File: config.mk
export PLATFORM = asap7
export DESIGN_NAME = fetch_stage
export DESIGN_NICKNAME = d
export VERILOG_FILES = /design/src/rtl/fetch_stage.sv
export SDC_FILE = /design/constraint.sdc
export NUM_CORES = 1
export LEC_CHECK = 0
export BUFFER_PORTS_ARGS = -buffer_cell BUFx2_ASAP7_75t_R
export CORE_MARGIN = 1
export CORE_UTILIZATION = 40
export CORNER = WC
export DETAILED_ROUTE_END_ITERATION = 12
export PLACE_DENSITY = 0.72
export SETUP_SLACK_MARGIN = 5.0
export SLEW_MARGIN = 10
export SYNTH_ARGS = -nofsm -noshare
export SYNTH_HDL_FRONTEND = slang
export SYNTH_SLANG_ARGS = --single-unit
File: constraint.sdc
# times in ps, capacitances in fF
create_clock -name clk_i -period 1340 [get_ports clk_i]
set_input_delay 268 -clock clk_i [delete_from_list [all_inputs] [get_ports clk_i]]
set_output_delay 268 -clock clk_i [all_outputs]
set_load 2 [all_outputs]
File: src/rtl/fetch_stage.sv
// rtl/fetch_stage.sv - instruction-fetch stage: PC, IF/ID register, redirect/stall/flush, fetch fault halt
module fetch_stage #(
    parameter logic [31:0] RESET_PC  = 32'h0000_0000,
    parameter int          MEM_BYTES = 4096,
    parameter logic [31:0] NOP_INSTR = 32'h0000_0013
) (
    input  logic        clk_i,
    input  logic        rst_i,
    input  logic        stall_i,
    input  logic        flush_i,
    input  logic        redirect_i,
    input  logic [31:0] redirect_pc_i,
    output logic [31:0] imem_addr_o,
    input  logic [31:0] imem_instr_i,
    output logic        if_id_valid_o,
    output logic [31:0] if_id_instr_o,
    output logic [31:0] if_id_pc_o,
    output logic [31:0] if_id_pc_plus4_o,
    output logic        fetch_fault_o
);

    localparam logic [0:0]  RUN    = 1'b0;
    localparam logic [0:0]  HALT   = 1'b1;
    localparam logic [31:0] PC_MAX = 32'(MEM_BYTES - 4);

    logic [0:0]  state_q;
    logic [31:0] pc_q;
    logic [31:0] pc_plus4;
    logic        fault_c;
    logic        enter_halt;

    assign imem_addr_o = pc_q;
    assign pc_plus4    = pc_q + 32'd4;
    assign fault_c     = (pc_q[1:0] != 2'b00) || (pc_q > PC_MAX);
    // A fault only takes effect when the current fetch is not being held or redirected away.
    assign enter_halt  = (state_q == RUN) && fault_c && !stall_i && !redirect_i;

    // Program counter and RUN/HALT state; HALT is left only through reset.
    always_ff @(posedge clk_i or posedge rst_i) begin
        if (rst_i) begin
            pc_q    <= RESET_PC;
            state_q <= RUN;
        end else if (state_q == RUN) begin
            if (redirect_i) begin
                pc_q <= redirect_pc_i;
            end else if (stall_i || fault_c) begin
                pc_q <= pc_q;
            end else begin
                pc_q <= pc_plus4;
            end
            if (enter_halt) begin
                state_q <= HALT;
            end
        end
    end

    // IF/ID pipeline register and the sticky fault flag; faulting words are bubbled, never captured.
    always_ff @(posedge clk_i or posedge rst_i) begin
        if (rst_i) begin
            if_id_valid_o    <= 1'b0;
            if_id_instr_o    <= NOP_INSTR;
            if_id_pc_o       <= 32'd0;
            if_id_pc_plus4_o <= 32'd4;
            fetch_fault_o    <= 1'b0;
        end else if (state_q == HALT) begin
            if_id_valid_o <= 1'b0;
            if_id_instr_o <= NOP_INSTR;
        end else begin
            if (redirect_i || flush_i) begin
                if_id_valid_o <= 1'b0;
                if_id_instr_o <= NOP_INSTR;
            end else if (stall_i) begin
                if_id_valid_o <= if_id_valid_o;
            end else if (fault_c) begin
                if_id_valid_o <= 1'b0;
                if_id_instr_o <= NOP_INSTR;
            end else begin
                if_id_valid_o    <= 1'b1;
                if_id_instr_o    <= imem_instr_i;
                if_id_pc_o       <= pc_q;
                if_id_pc_plus4_o <= pc_plus4;
            end
            if (enter_halt) begin
                fetch_fault_o <= 1'b1;
            end
        end
    end

endmodule
# ---- Word-level counts from Yosys, hierarchy flattened
# Index checks and enable logic that the tools add are counted.
dict set report word_totals {
  register_bits 131
  in_bits 69
  out_inout_bits 130
  word_cells 39
}
dict set report op_classes {
  n_addsub 1
  magnitude_cmp 1
  n_eq_ne 2
  mux 12
  bitwise_logic 4
  reduce_logical 12
}
# operator n
set ops {}
lappend ops {{$mux 32} 6}
lappend ops {{$add 32x3->32 const B} 1}
lappend ops {{$gt 32x12->1 const B} 1}
lappend ops {{$mux 1} 6}
lappend ops {{$not 1->1} 4}
lappend ops {{$reduce_and 2->1} 2}
lappend ops {{$reduce_and 4->1} 1}
lappend ops {{$logic_and 1x1->1} 3}
lappend ops {{$logic_or 1x1->1} 3}
lappend ops {{$ne 3x1->1 const B} 1}
lappend ops {{$logic_not 1->1} 2}
lappend ops {{$ne 2x2->1 const B} 1}
lappend ops {{$reduce_bool 2->1} 1}

# ---- Depth between registers and ports, before layout
# Gate-level depths: netlist of the first run.
dict set report depth {
  word_depth 7
  mapped_depth 8
  depth_no_buf 5
}

# ---- Worst setup path before layout of the first run
# No wires, ideal clock.
dict set report synth_path {
  path_type {in2reg}
  start {input redirect_i}
  end {register if_id_pc_plus4_o[4]}
  setup_ps 34.8
  arrival_ps 561.6
  t_required_ps 1305.2
  path_slack_ps 743.6
  stages 7
  cell_sequence {BUFx2 > INVx1 > AND3x1 > AND5x1 > BUFx2 > AND3x1 > AO21x1}
}
dict set report synth_between {
  elab_chain_cells 3
}
# element line
set synth_lines {}
lappend synth_lines {{start, declared} 11} ;# input logic redirect_i,
lappend synth_lines {{$logic_or 1x1->1} 69} ;# if (redirect_i || flush_i) begin
lappend synth_lines {{$not 1->1 (no source line)} -}
lappend synth_lines {{$reduce_and 4->1 (no source line)} -}
lappend synth_lines {{end signal, assigned} 81} ;# if_id_pc_plus4_o <= pc_plus4;
lappend synth_lines {{end, declared} 18} ;# output logic [31:0] if_id_pc_plus4_o,
# No other way between the ends.
# A chain may end at the register's enable or synchronous reset.

# ---- Final worst setup path of the first run
dict set report layout_path {
  start {input stall_i}
  end {register pc_q[2] (netlist: imem_addr_o[2])}
}
dict set report layout_between {
  elab_chain_cells 3
}
# element line
set layout_lines {}
lappend layout_lines {{start, declared} 9} ;# input logic stall_i,
lappend layout_lines {{$logic_or 1x1->1} 46} ;# end else if (stall_i || fault_c) begin
lappend layout_lines {{$ne 2x2->1 (no source line)} -}
lappend layout_lines {{$reduce_and 2->1 (no source line)} -}
lappend layout_lines {{end signal, assigned} 45} ;# pc_q <= redirect_pc_i;
lappend layout_lines {{end signal, assigned} 47} ;# pc_q <= pc_q;
lappend layout_lines {{end signal, assigned} 49} ;# pc_q <= pc_plus4;
lappend layout_lines {{end, declared} 27} ;# logic [31:0] pc_q;
# No other way between the ends.

==> run summary, run 1 <==
Num Clock Sinks = 129
Syn Area/Cell = 0.143 um2
Minimum clock period = 671 ps
Net Sw Frac = 29.4%
Critical path arrival = 753 ps
CTS max path bufs = 2
Peak supply drop = 0.722 mV
Post-DP HPWL = 1.45 mm
Vias per inst = 6.29
Wire per inst = 1.89 um
Crit-path cells = BUFx2 > INVx1 > AND3x1 > AO31x2 > NAND2x1 > BUFx2 > OA211x2
Part of the power in registers = 34.5%
Pwr Density = 1390 nW/um2
Die Y = 16.8 um
TritonCTS clock tree = done
Internal = 0.110 mW
CP required = 1422 ps
Final wirelength = 1.97 mm
Maxcap violations = 0
Post-synthesis cell count = 614
Hold_ws = 80.4 ps
# rows = 54
Maximum clock frequency = 1.49 GHz
Final slew viol count = 0
Crit-path leading delay family = buffers and inverters
CP Launch Type = primary input
Diodes inserted = 0
PortBufs = 198
Yosys warning count = 1
CP max FO = 33
Synth async-reset ratio = 100%
TritonCTS Buffers = 17
Crit-path slowest cell = BUFx2
RSZ-0062 raised after global routing = false
Post-layout util = 52.8%
Yosys reg bits = 129
Top-count cell post-synth = INVx1
Leakage power figure = 1310 nW
Worst slew pin tran = 231 ps
First-pass GRT wire length = 3.05 mm
Starting DRT DRC Count = 142
Status = completed
Worst path buffer plus inverter count = 3
Placer Congestion = 0.568
Vias after detailed routing = 6,563
CP Class = in2reg
Largest net degree at the start of global routing = 77
Post-synthesis sequential area ratio = 55.6%
M2 WL = 723 um
Largest area contributor in the netlist = DFFASRHQNx1
Combinational power share = 7.1%
Part of the cycle the worst path needs = 50.0%
Final net count = 992
Clk root buf = BUFx4
M3 WL = 860 um
Hold Buf Count CTS = 0
Total track usage = 8.47%
Die X = 16.8 um
Clock transition at the registers of the reported paths = 22 ps
Total power = 0.158 mW
Hold WC Path Type = reg2reg
Post-route ant nets = 0
First drt pass iteration count = 4
Slew HR = 27.7%
Area contributors post-synth = DFFASRHQNx1, INVx1, AND2x2
Worst Setup End Kind = flop
Top-level I/O count = 199
Setup Skew = 8.07 ps
Clock share of power = 58.3%
Synth-to-layout area growth = 29.4%
Post-route DRC violation count = 0
Setup Buffers After CTS = 0
Wire length on M4 = 293 um
Post-synth top cells = INVx1, DFFASRHQNx1, AND2x2, AND3x1, AO21x1
Layout cell share with drive strength beyond 1 = 36.4%
Clock Latency Late Sink = 123 ps
Post-CTS sizing = 0
Setup violations, final = 0
Yosys cell types = 28
Starting Density = 40.8%
Setup TNS = 0 ps
Synth top area share = 55.6%
Final hold violation count = 0
Htree depth = 4
Post-Syn Area = 88.0 um2
Synth Flop Type = DFFASRHQNx1
Grt ovf = 0
Vias in the first global route = 6,011
Total core area = 216 um2
Sw Pwr = 0.0466 mW
Max incr delay on CP = 98 ps
Top cell by count, worst path = BUFx2
Die ar. = 283 um2
## layout by cell type (no fill, tap or decap), drive strengths merged, types with 8 or more instances in the layout
master and instances:
AND3 52, OAI22 11, OA22 9, AND2 52, OR3 14, INV 151, TIEHI 129, OA21 22
AO21 49, OA211 8, OR4 10, BUF 226, NAND2 28, DFFASRHQN 129
## per-stage QoR
step	setup slack (ps)	cell area (um2)	std cells
final	669	114	1044
after detailed placement	560	108	1012
after floorplan	279	93.6	742
after global routing	662	114	1044
after global placement	565	108	1012
after CTS	681	114	1044
## path summary, 6_finish.rpt
check,startpoint,end,slack [ps],cells after the start
min reg2reg,fetch_fault_o,fetch_fault_o,80,1
max reg2reg,state_q,if_id_pc_plus4_o[8],759,7
min in group asynchronous,rst_i,if_id_pc_plus4_o[18],198,2
max in group asynchronous,rst_i,if_id_pc_plus4_o[2],892,3
min,fetch_fault_o,fetch_fault_o,80,1
max,stall_i,imem_addr_o[2],669,7
## flip-flops by register name, indices dropped and copies added (netlist names)
name,flops
if_id_instr_o,32
if_id_pc_o,32
imem_addr_o,32
if_id_pc_plus4_o,30
fetch_fault_o,1
if_id_valid_o,1
state_q,1
## cell families (layout without fill, tap and decap cells)
kind of cell | count (synthesis) | after routing | share of synthesized area (%)
AOI/OAI and AO/OA | 116 | 116 | 14.3
DFF | 129 | 129 | 55.6
other | 1 | 129 | 0.0497
buffers and inverters | 184 | 378 | 10.8
xor gates and xnor gates | 4 | 4 | 0.729
and+or+nand+nor | 180 | 180 | 18.5
## metal layers
layer	GRT usage, %	vias to the layer above
M7	0	-
M6	0	0
M5	3.26	2
M4	3.95	109
M3	15.0	488
M2	20.0	3530
M1	-	2434
## area by class of cell
class / count / area (um2)
flip-flops and latches: 129 / 48.9
tie cells: 129 / 5.64
fillers: 1154 / 102
inverters: 140 / 6.17
well taps: 108 / 3.15
clock buffers: 20 / 3.98
repair buffers: 206 / 15.1
clock inverters: 12 / 1.39
multi-input cells: 300 / 29.5
## power by group through the flow
stage	Sequential (mW)	Clock, mW	Combinational, mW
final	0.0547	0.0923	0.0113
after global routing	0.0547	0.0968	0.0120
after CTS	0.0547	0.0936	0.0112
after detailed placement	0.0560	0	0.0112
after global placement	0.0560	0	0.0112
after floorplan	0.0561	0	0.00723
Note: power is estimated with default switching activity, not from simulation.
==> run 2, diff against run 1 <==
Settings changed: PLACE_DENSITY 0.72 to 0.74.
Clock period 1340 ps to 600 ps, I/O delays scaled along.
==> run 2 against run 1 <==
  * Clock skew is 0.95 ps higher
  * First-iteration DRC count is 3.5% lower
  * Via count is 1.6% higher
  * Combinational power is 120% higher
  * Final cell count is 0.96% higher
  * Sequential cell count stayed put
  * Core utilization is 0.57 points higher
  * Total power is 120% higher
  * Clock power is 120% higher
  * Worst setup slack worse by 570 ps
  * Die area stayed put
==> run summary, run 2 (same netlist as run 1, synthesis figures left out) <==
First-pass GRT wire length = 3.13 mm (+2.6%)
Total track usage = 8.64% (+0.17 points)
Setup TNS = 0 ps (unchanged)
CP required = 688 ps (-734 ps)
Setup violations, final = 0 (unchanged)
Clock Latency Late Sink = 123 ps (about the same)
Commonest non-fill, non-tap cell in the layout = BUFx2
TritonCTS Buffers = 17 (unchanged)
Final net count = 1,002 (+1.0%)
Worst Reg2Reg Path Length in Cells = 5 (-2)
Max incr delay on CP = 125 ps (+27 ps)
Commonest non-fill, non-tap cells in the layout = BUFx2, INVx1, DFFASRHQNx1, TIEHIx1
Post-CTS sizing = 0 (unchanged)
Peak supply drop = 1.30 mV (+80%)
Worst Hold Depth = 3 (+2)
Post-route ant nets = 0 (unchanged)
Total core area = 216 um2 (unchanged)
Hold WC Path Type = in2reg
PortBufs = 198 (unchanged)
Die X = 16.8 um (unchanged)
Maxcap violations = 0 (unchanged)
Clk root buf = BUFx4
Num Clock Sinks = 129 (unchanged)
Post-DP HPWL = 1.50 mm (+3.8%)
Top-level I/O count = 199 (unchanged)
Status = completed
Hold_ws = 26.8 ps (-53.6 ps)
TritonCTS clock tree = done
Critical path arrival = 591 ps (-162 ps)
Maximum clock frequency = 1.99 GHz
Vias per inst = 6.33 (+0.68%)
Htree depth = 4 (unchanged)
First drt pass iteration count = 4 (unchanged)
Placer Congestion = 0.549 (-3.3%)
Starting Density = 40.8% (unchanged)
Synth-to-layout area growth = 30.8%
Slew HR = 22.1% (-5.6 points)
Wire per inst = 1.92 um (+1.5%)
Setup Skew = 9.02 ps (+0.948 ps)
CP max FO = 13 (-61%)
Crit-path slowest cell = AND5x1
Crit-path cells = AND4x1 > AND2x2 > AND5x1 > BUFx3 > AO21x1
Setup Buffers After CTS = 0 (unchanged)
RSZ-0062 raised after global routing = false
Largest net degree at the start of global routing = 80 (+3.9%)
CTS max path bufs = 2 (unchanged)
Final wirelength = 2.02 mm (+2.5%)
Clock transition at the registers of the reported paths = 23 ps (about the same)
Starting DRT DRC Count = 137 (-3.5%)
CP Class = reg2reg
Final slew viol count = 0 (unchanged)
Pwr Density = 3030 nW/um2 (+120%)
Die ar. = 283 um2 (unchanged)
Die Y = 16.8 um (unchanged)
Vias after detailed routing = 6,671 (+1.6%)
Final hold violation count = 0 (unchanged)
Hold Buf Count CTS = 0 (unchanged)
Worst slew pin tran = 249 ps (+18.0 ps)
CP Launch Type = flop
# rows = 54 (unchanged)
Grt ovf = 0 (unchanged)
Vias in the first global route = 6,191 (+3.0%)
Part of the cycle the worst path needs = 83.8%
Layout cell share with drive strength beyond 1 = 37.1% (+0.67 points)
Worst Setup End Kind = flop
Leakage power figure = 1340 nW (+1.8%)
Minimum clock period = 503 ps
Post-route DRC violation count = 0 (unchanged)
Diodes inserted = 0 (unchanged)
run 2: cell count changes in the layout (fill, tap and decap cells not counted), moves of 2 or more:
cell,delta
BUFx3,+2
CKINVDCx5p33,+2
BUFx2,+7
BUFx6f,+3
run 2: cell type report:
| type | count | area, um2 |
|---|---|---|
| Fill cell | 1150 | 101 |
| Sequential cell | 129 | 48.9 |
| Multi-Input combinational cell | 300 | 29.5 |
| Timing Repair Buffer | 216 | 16.0 |
| Inverter | 140 | 6.18 |
| Tie cell | 129 | 5.64 |
| Clock buffer | 20 | 3.85 |
| Tap cell | 108 | 3.15 |
| Clock inverter | 12 | 1.79 |
run 2: through the flow:
stage | util [%] | std cells | worst slack [ps] | power [mW] | area (um2)
global route | 53.3 | 1054 | 80.2 | 0.358 | 115
floorplan | - | 742 | 82.4 | 0.140 | 93.6
finish | 53.3 | 1054 | 97.3 | 0.348 | 115
CTS | 53.3 | 1054 | 96.3 | 0.350 | 115
global placement | 50.7 | 1022 | 107 | 0.149 | 109
detailed placement | 50.7 | 1022 | 102 | 0.149 | 109
run 2: worst paths after layout:
kind / start / to / slack [ps]
max: imem_addr_o[28] / if_id_instr_o[19] / 97
min: redirect_pc_i[9] / imem_addr_o[9] / 27
max reg2reg: imem_addr_o[28] / if_id_instr_o[19] / 97
min reg2reg: if_id_pc_plus4_o[8] / if_id_pc_plus4_o[8] / 81
max in group asynchronous: rst_i / if_id_instr_o[30] / 352
min in group asynchronous: rst_i / if_id_instr_o[28] / 53
run 2: layer usage:
| layer | vias to the layer above | GRT usage (%) | wire length (um) |
|---|---|---|---|
| M2 | 3582 | 20.0 | 722 |
| M3 | 514 | 16.0 | 896 |
| M6 | 0 | 0 | 0 |
| M1 | 2455 | - | - |
| M4 | 118 | 3.62 | 298 |
| M5 | 2 | 3.29 | 106 |
| M7 | - | 0 | 0 |
run 2: report_power, final:
group | internal (mW) | total (mW) | switching (mW)
clock | 0.113 | 0.202 | 0.0884
combinational | 0.00826 | 0.0245 | 0.0153
sequential | 0.121 | 0.122 | 0.000473
run 2: worst max-delay path: cells and delay by family, from the launching register on:
family	cells	cell delay (ps)
flops	1	118
compound gates	1	37
simple gates	3	237
buf+inv	1	74
==> run 3, diff against run 2 <==
Clock period 600 ps to 410 ps, I/O delays scaled along.
==> run 3 against run 2 <==
  * The run now ends with negative setup slack unresolved
  * Combinational power up 72%
  * Worst setup slack worse by 120 ps
  * Clock power increased by 47%
  * Critical path type unchanged
  * Largest cell class unchanged
==> run summary, run 3 (same netlist as run 1, synthesis figures left out) <==
Slew HR = 41.1% (+19 points)
Crit-path leading delay family = simple AND/OR/NAND/NOR gates
Final hold violation count = 0 (unchanged)
Failing checks = negative setup slack
# rows = 54 (unchanged)
Fin worst setup slack = -24.8 ps (-122 ps)
Layout cell share with drive strength beyond 1 = 46.5% (+9.4 points)
Peak supply drop = 1.76 mV (+36%)
Die Y = 16.8 um (unchanged)
Part of the power in registers = 34.5% (-0.5 points)
Diodes inserted = 0 (unchanged)
CP Class = reg2reg
Clock transition at the registers of the reported paths = 25 ps (+2 ps)
Setup TNS = -622 ps (-622 ps)
Pwr Density = 4020 nW/um2 (+33%)
Vias in the first global route = 6,592 (+6.5%)
M3 WL = 1.07 mm (+19%)
CP max FO = 19 (+6)
Hold wc startpoint = redirect_pc_i[23]
Reg2reg end = if_id_pc_o[3]
Grt ovf = 0 (unchanged)
Highest metal used = M5
Placer Congestion = 0.549 (about the same)
Levels on crit path = 7 (+2)
Num Clock Sinks = 129 (unchanged)
Commonest non-fill, non-tap cell in the layout = BUFx2
PortBufs = 198 (unchanged)
First drt pass iteration count = 4 (unchanged)
Post-route DRC violation count = 0 (unchanged)
CP required = 501 ps (-187 ps)
CP Launch Type = flop
Die X = 16.8 um (unchanged)
Final slew viol count = 0 (unchanged)
Hold_ws = 4.77 ps (-22.0 ps)
Top cell by count, worst path = NAND2x1
Hold WC Path Type = in2reg
TritonCTS Buffers = 17 (unchanged)
End of the worst hold path = imem_addr_o[23]
Worst slew pin tran = 189 ps (-60.8 ps)
Worst Setup End Kind = flop
CTS max path bufs = 2 (unchanged)
Setup Skew = 8.94 ps (-0.0839 ps)
Sw Pwr = 0.163 mW (+56%)
Total track usage = 9.11% (+0.47 points)
Final wirelength = 2.22 mm (+9.5%)
Commonest non-fill, non-tap cells in the layout = BUFx2, DFFASRHQNx1, TIEHIx1
Synth-to-layout area growth = 46.1%
Post-layout util = 59.6% (+6.3 points)
Clock share of power = 57.4% (-0.6 points)
Clk root buf = BUFx4
TritonCTS clock tree = done
Htree depth = 4 (unchanged)
Status = finished with violations
Wire length on M4 = 315 um (+5.7%)
Max incr delay on CP = 90 ps (-35 ps)
Leakage power figure = 1690 nW (+27%)
Crit-path cells = BUFx3 > AND4x1 > NAND2x1 > OR5x1 > BUFx6f > NAND2x1 > OA21x2
Worst Hold Depth = 3 (unchanged)
Wire per inst = 1.88 um (-2.2%)
Vias after detailed routing = 7,225 (+8.3%)
Post-route ant nets = 0 (unchanged)
Starting Density = 40.8% (unchanged)
R2R setup slack = -25 ps (-122 ps)
Setup violations, final = 58 (+58)
Total core area = 216 um2 (unchanged)
Post-DP HPWL = 1.56 mm (+4.1%)
M2 WL = 755 um (+4.6%)
Fillcell total = 1,061 (-7.7%)
Worst Reg2Reg Path Length in Cells = 7 (+2)
Crit-path slowest cell = DFFASRHQNx1
Internal = 0.352 mW (+45%)
Net Sw Frac = 31.5% (+1.6 points)
Starting DRT DRC Count = 145 (+5.8%)
Clock Latency Late Sink = 125 ps (+2 ps)
Worst path buffer plus inverter count = 2 (+1)
Maximum clock frequency = 2.30 GHz (+16%)
First-pass GRT wire length = 3.32 mm (+5.8%)
Die ar. = 283 um2 (unchanged)
Critical R2R Launch = imem_addr_o[14]
Vias per inst = 6.12 (-3.3%)
Final net count = 1,128 (+13%)
Combinational power share = 8.2% (+1.2 points)
Minimum clock period = 435 ps (-68.0 ps)
Critical path arrival = 526 ps (-65 ps)
Maxcap violations = 0 (unchanged)
Part of the cycle the worst path needs = 106% (+22 points)
RSZ-0062 raised after global routing = true
Largest net degree at the start of global routing = 56 (-30%)
Top-level I/O count = 199 (unchanged)
==> run 3: cell types whose count changed in the layout (fill, tap and decap cells not counted), sizes merged <==
cell     change
INV          -1
BUF        +124
CKINVDC      +3
==> run 3: worst register-to-register path, delay by kind of cell, from the launching register on <==
family,cells,stage delay [ps]
flops,1,90
simple gates,4,188
compound gates,1,34
buf+inv,2,89
==> run 3: area by class of cell <==
class                           instances  area, um2  share of cell area (%)
Timing Repair Buffer                  342       28.0                    21.8
Multi-Input combinational cell        300       30.0                    23.4
Tie cell                              129       5.64                    4.39
Clock buffer                           18       3.54                    2.76
Inverter                              140       6.56                    5.10
Sequential cell                       129       48.9                    38.0
Clock inverter                         14       2.71                    2.11
Tap cell                              108       3.15                    2.45
==> run 3: worst max-delay path by stage <==
stage / start / slack (ps) / to
3_3_place_gp: imem_addr_o[16] / -19 / imem_addr_o[27]
4_1_cts: imem_addr_o[2] / -20 / imem_addr_o[28]
2_1_floorplan: imem_addr_o[5] / -72 / imem_addr_o[20]
3_5_place_dp: imem_addr_o[16] / -22 / imem_addr_o[27]
5_1_grt: imem_addr_o[2] / -31 / imem_addr_o[28]
6_report: imem_addr_o[14] / -25 / if_id_pc_o[3]
==> run 3: power by group through the flow <==
stage | Clock (mW) | Combinational (mW) | Sequential (mW)
2_1_floorplan | 0 | 0.0221 | 0.182
3_3_place_gp | 0 | 0.0361 | 0.182
3_5_place_dp | 0 | 0.0363 | 0.182
4_1_cts | 0.299 | 0.0413 | 0.178
5_1_grt | 0.309 | 0.0449 | 0.178
6_report | 0.296 | 0.0422 | 0.178
==> run 3: metrics by stage <==
stage | setup slack (ps) | power, mW | area [um2] | instances
2_1_floorplan | -71.8 | 0.205 | 94.0 | 742
3_3_place_gp | -19.1 | 0.218 | 113 | 1063
3_5_place_dp | -21.6 | 0.219 | 113 | 1063
4_1_cts | -20.1 | 0.518 | 124 | 1152
5_1_grt | -31.1 | 0.532 | 129 | 1180
6_report | -24.8 | 0.517 | 129 | 1180
==> run 3: metal layers <==
metal,GRT usage [%],vias to the layer above
M2,20.9,3869
M6,0,0
M7,0,-
M1,-,2704
M3,17.4,556
M4,3.91,96
M5,2.78,0
==> run 3: what timing repair did <==
action,CTS,global route
endpoints found under the setup margin,69,112
resized for setup,29,80
setup buffers,18,26
cloned,1,2
pin swaps,17,11
hold buffers,38,1
endpoints found under the hold margin,47,1
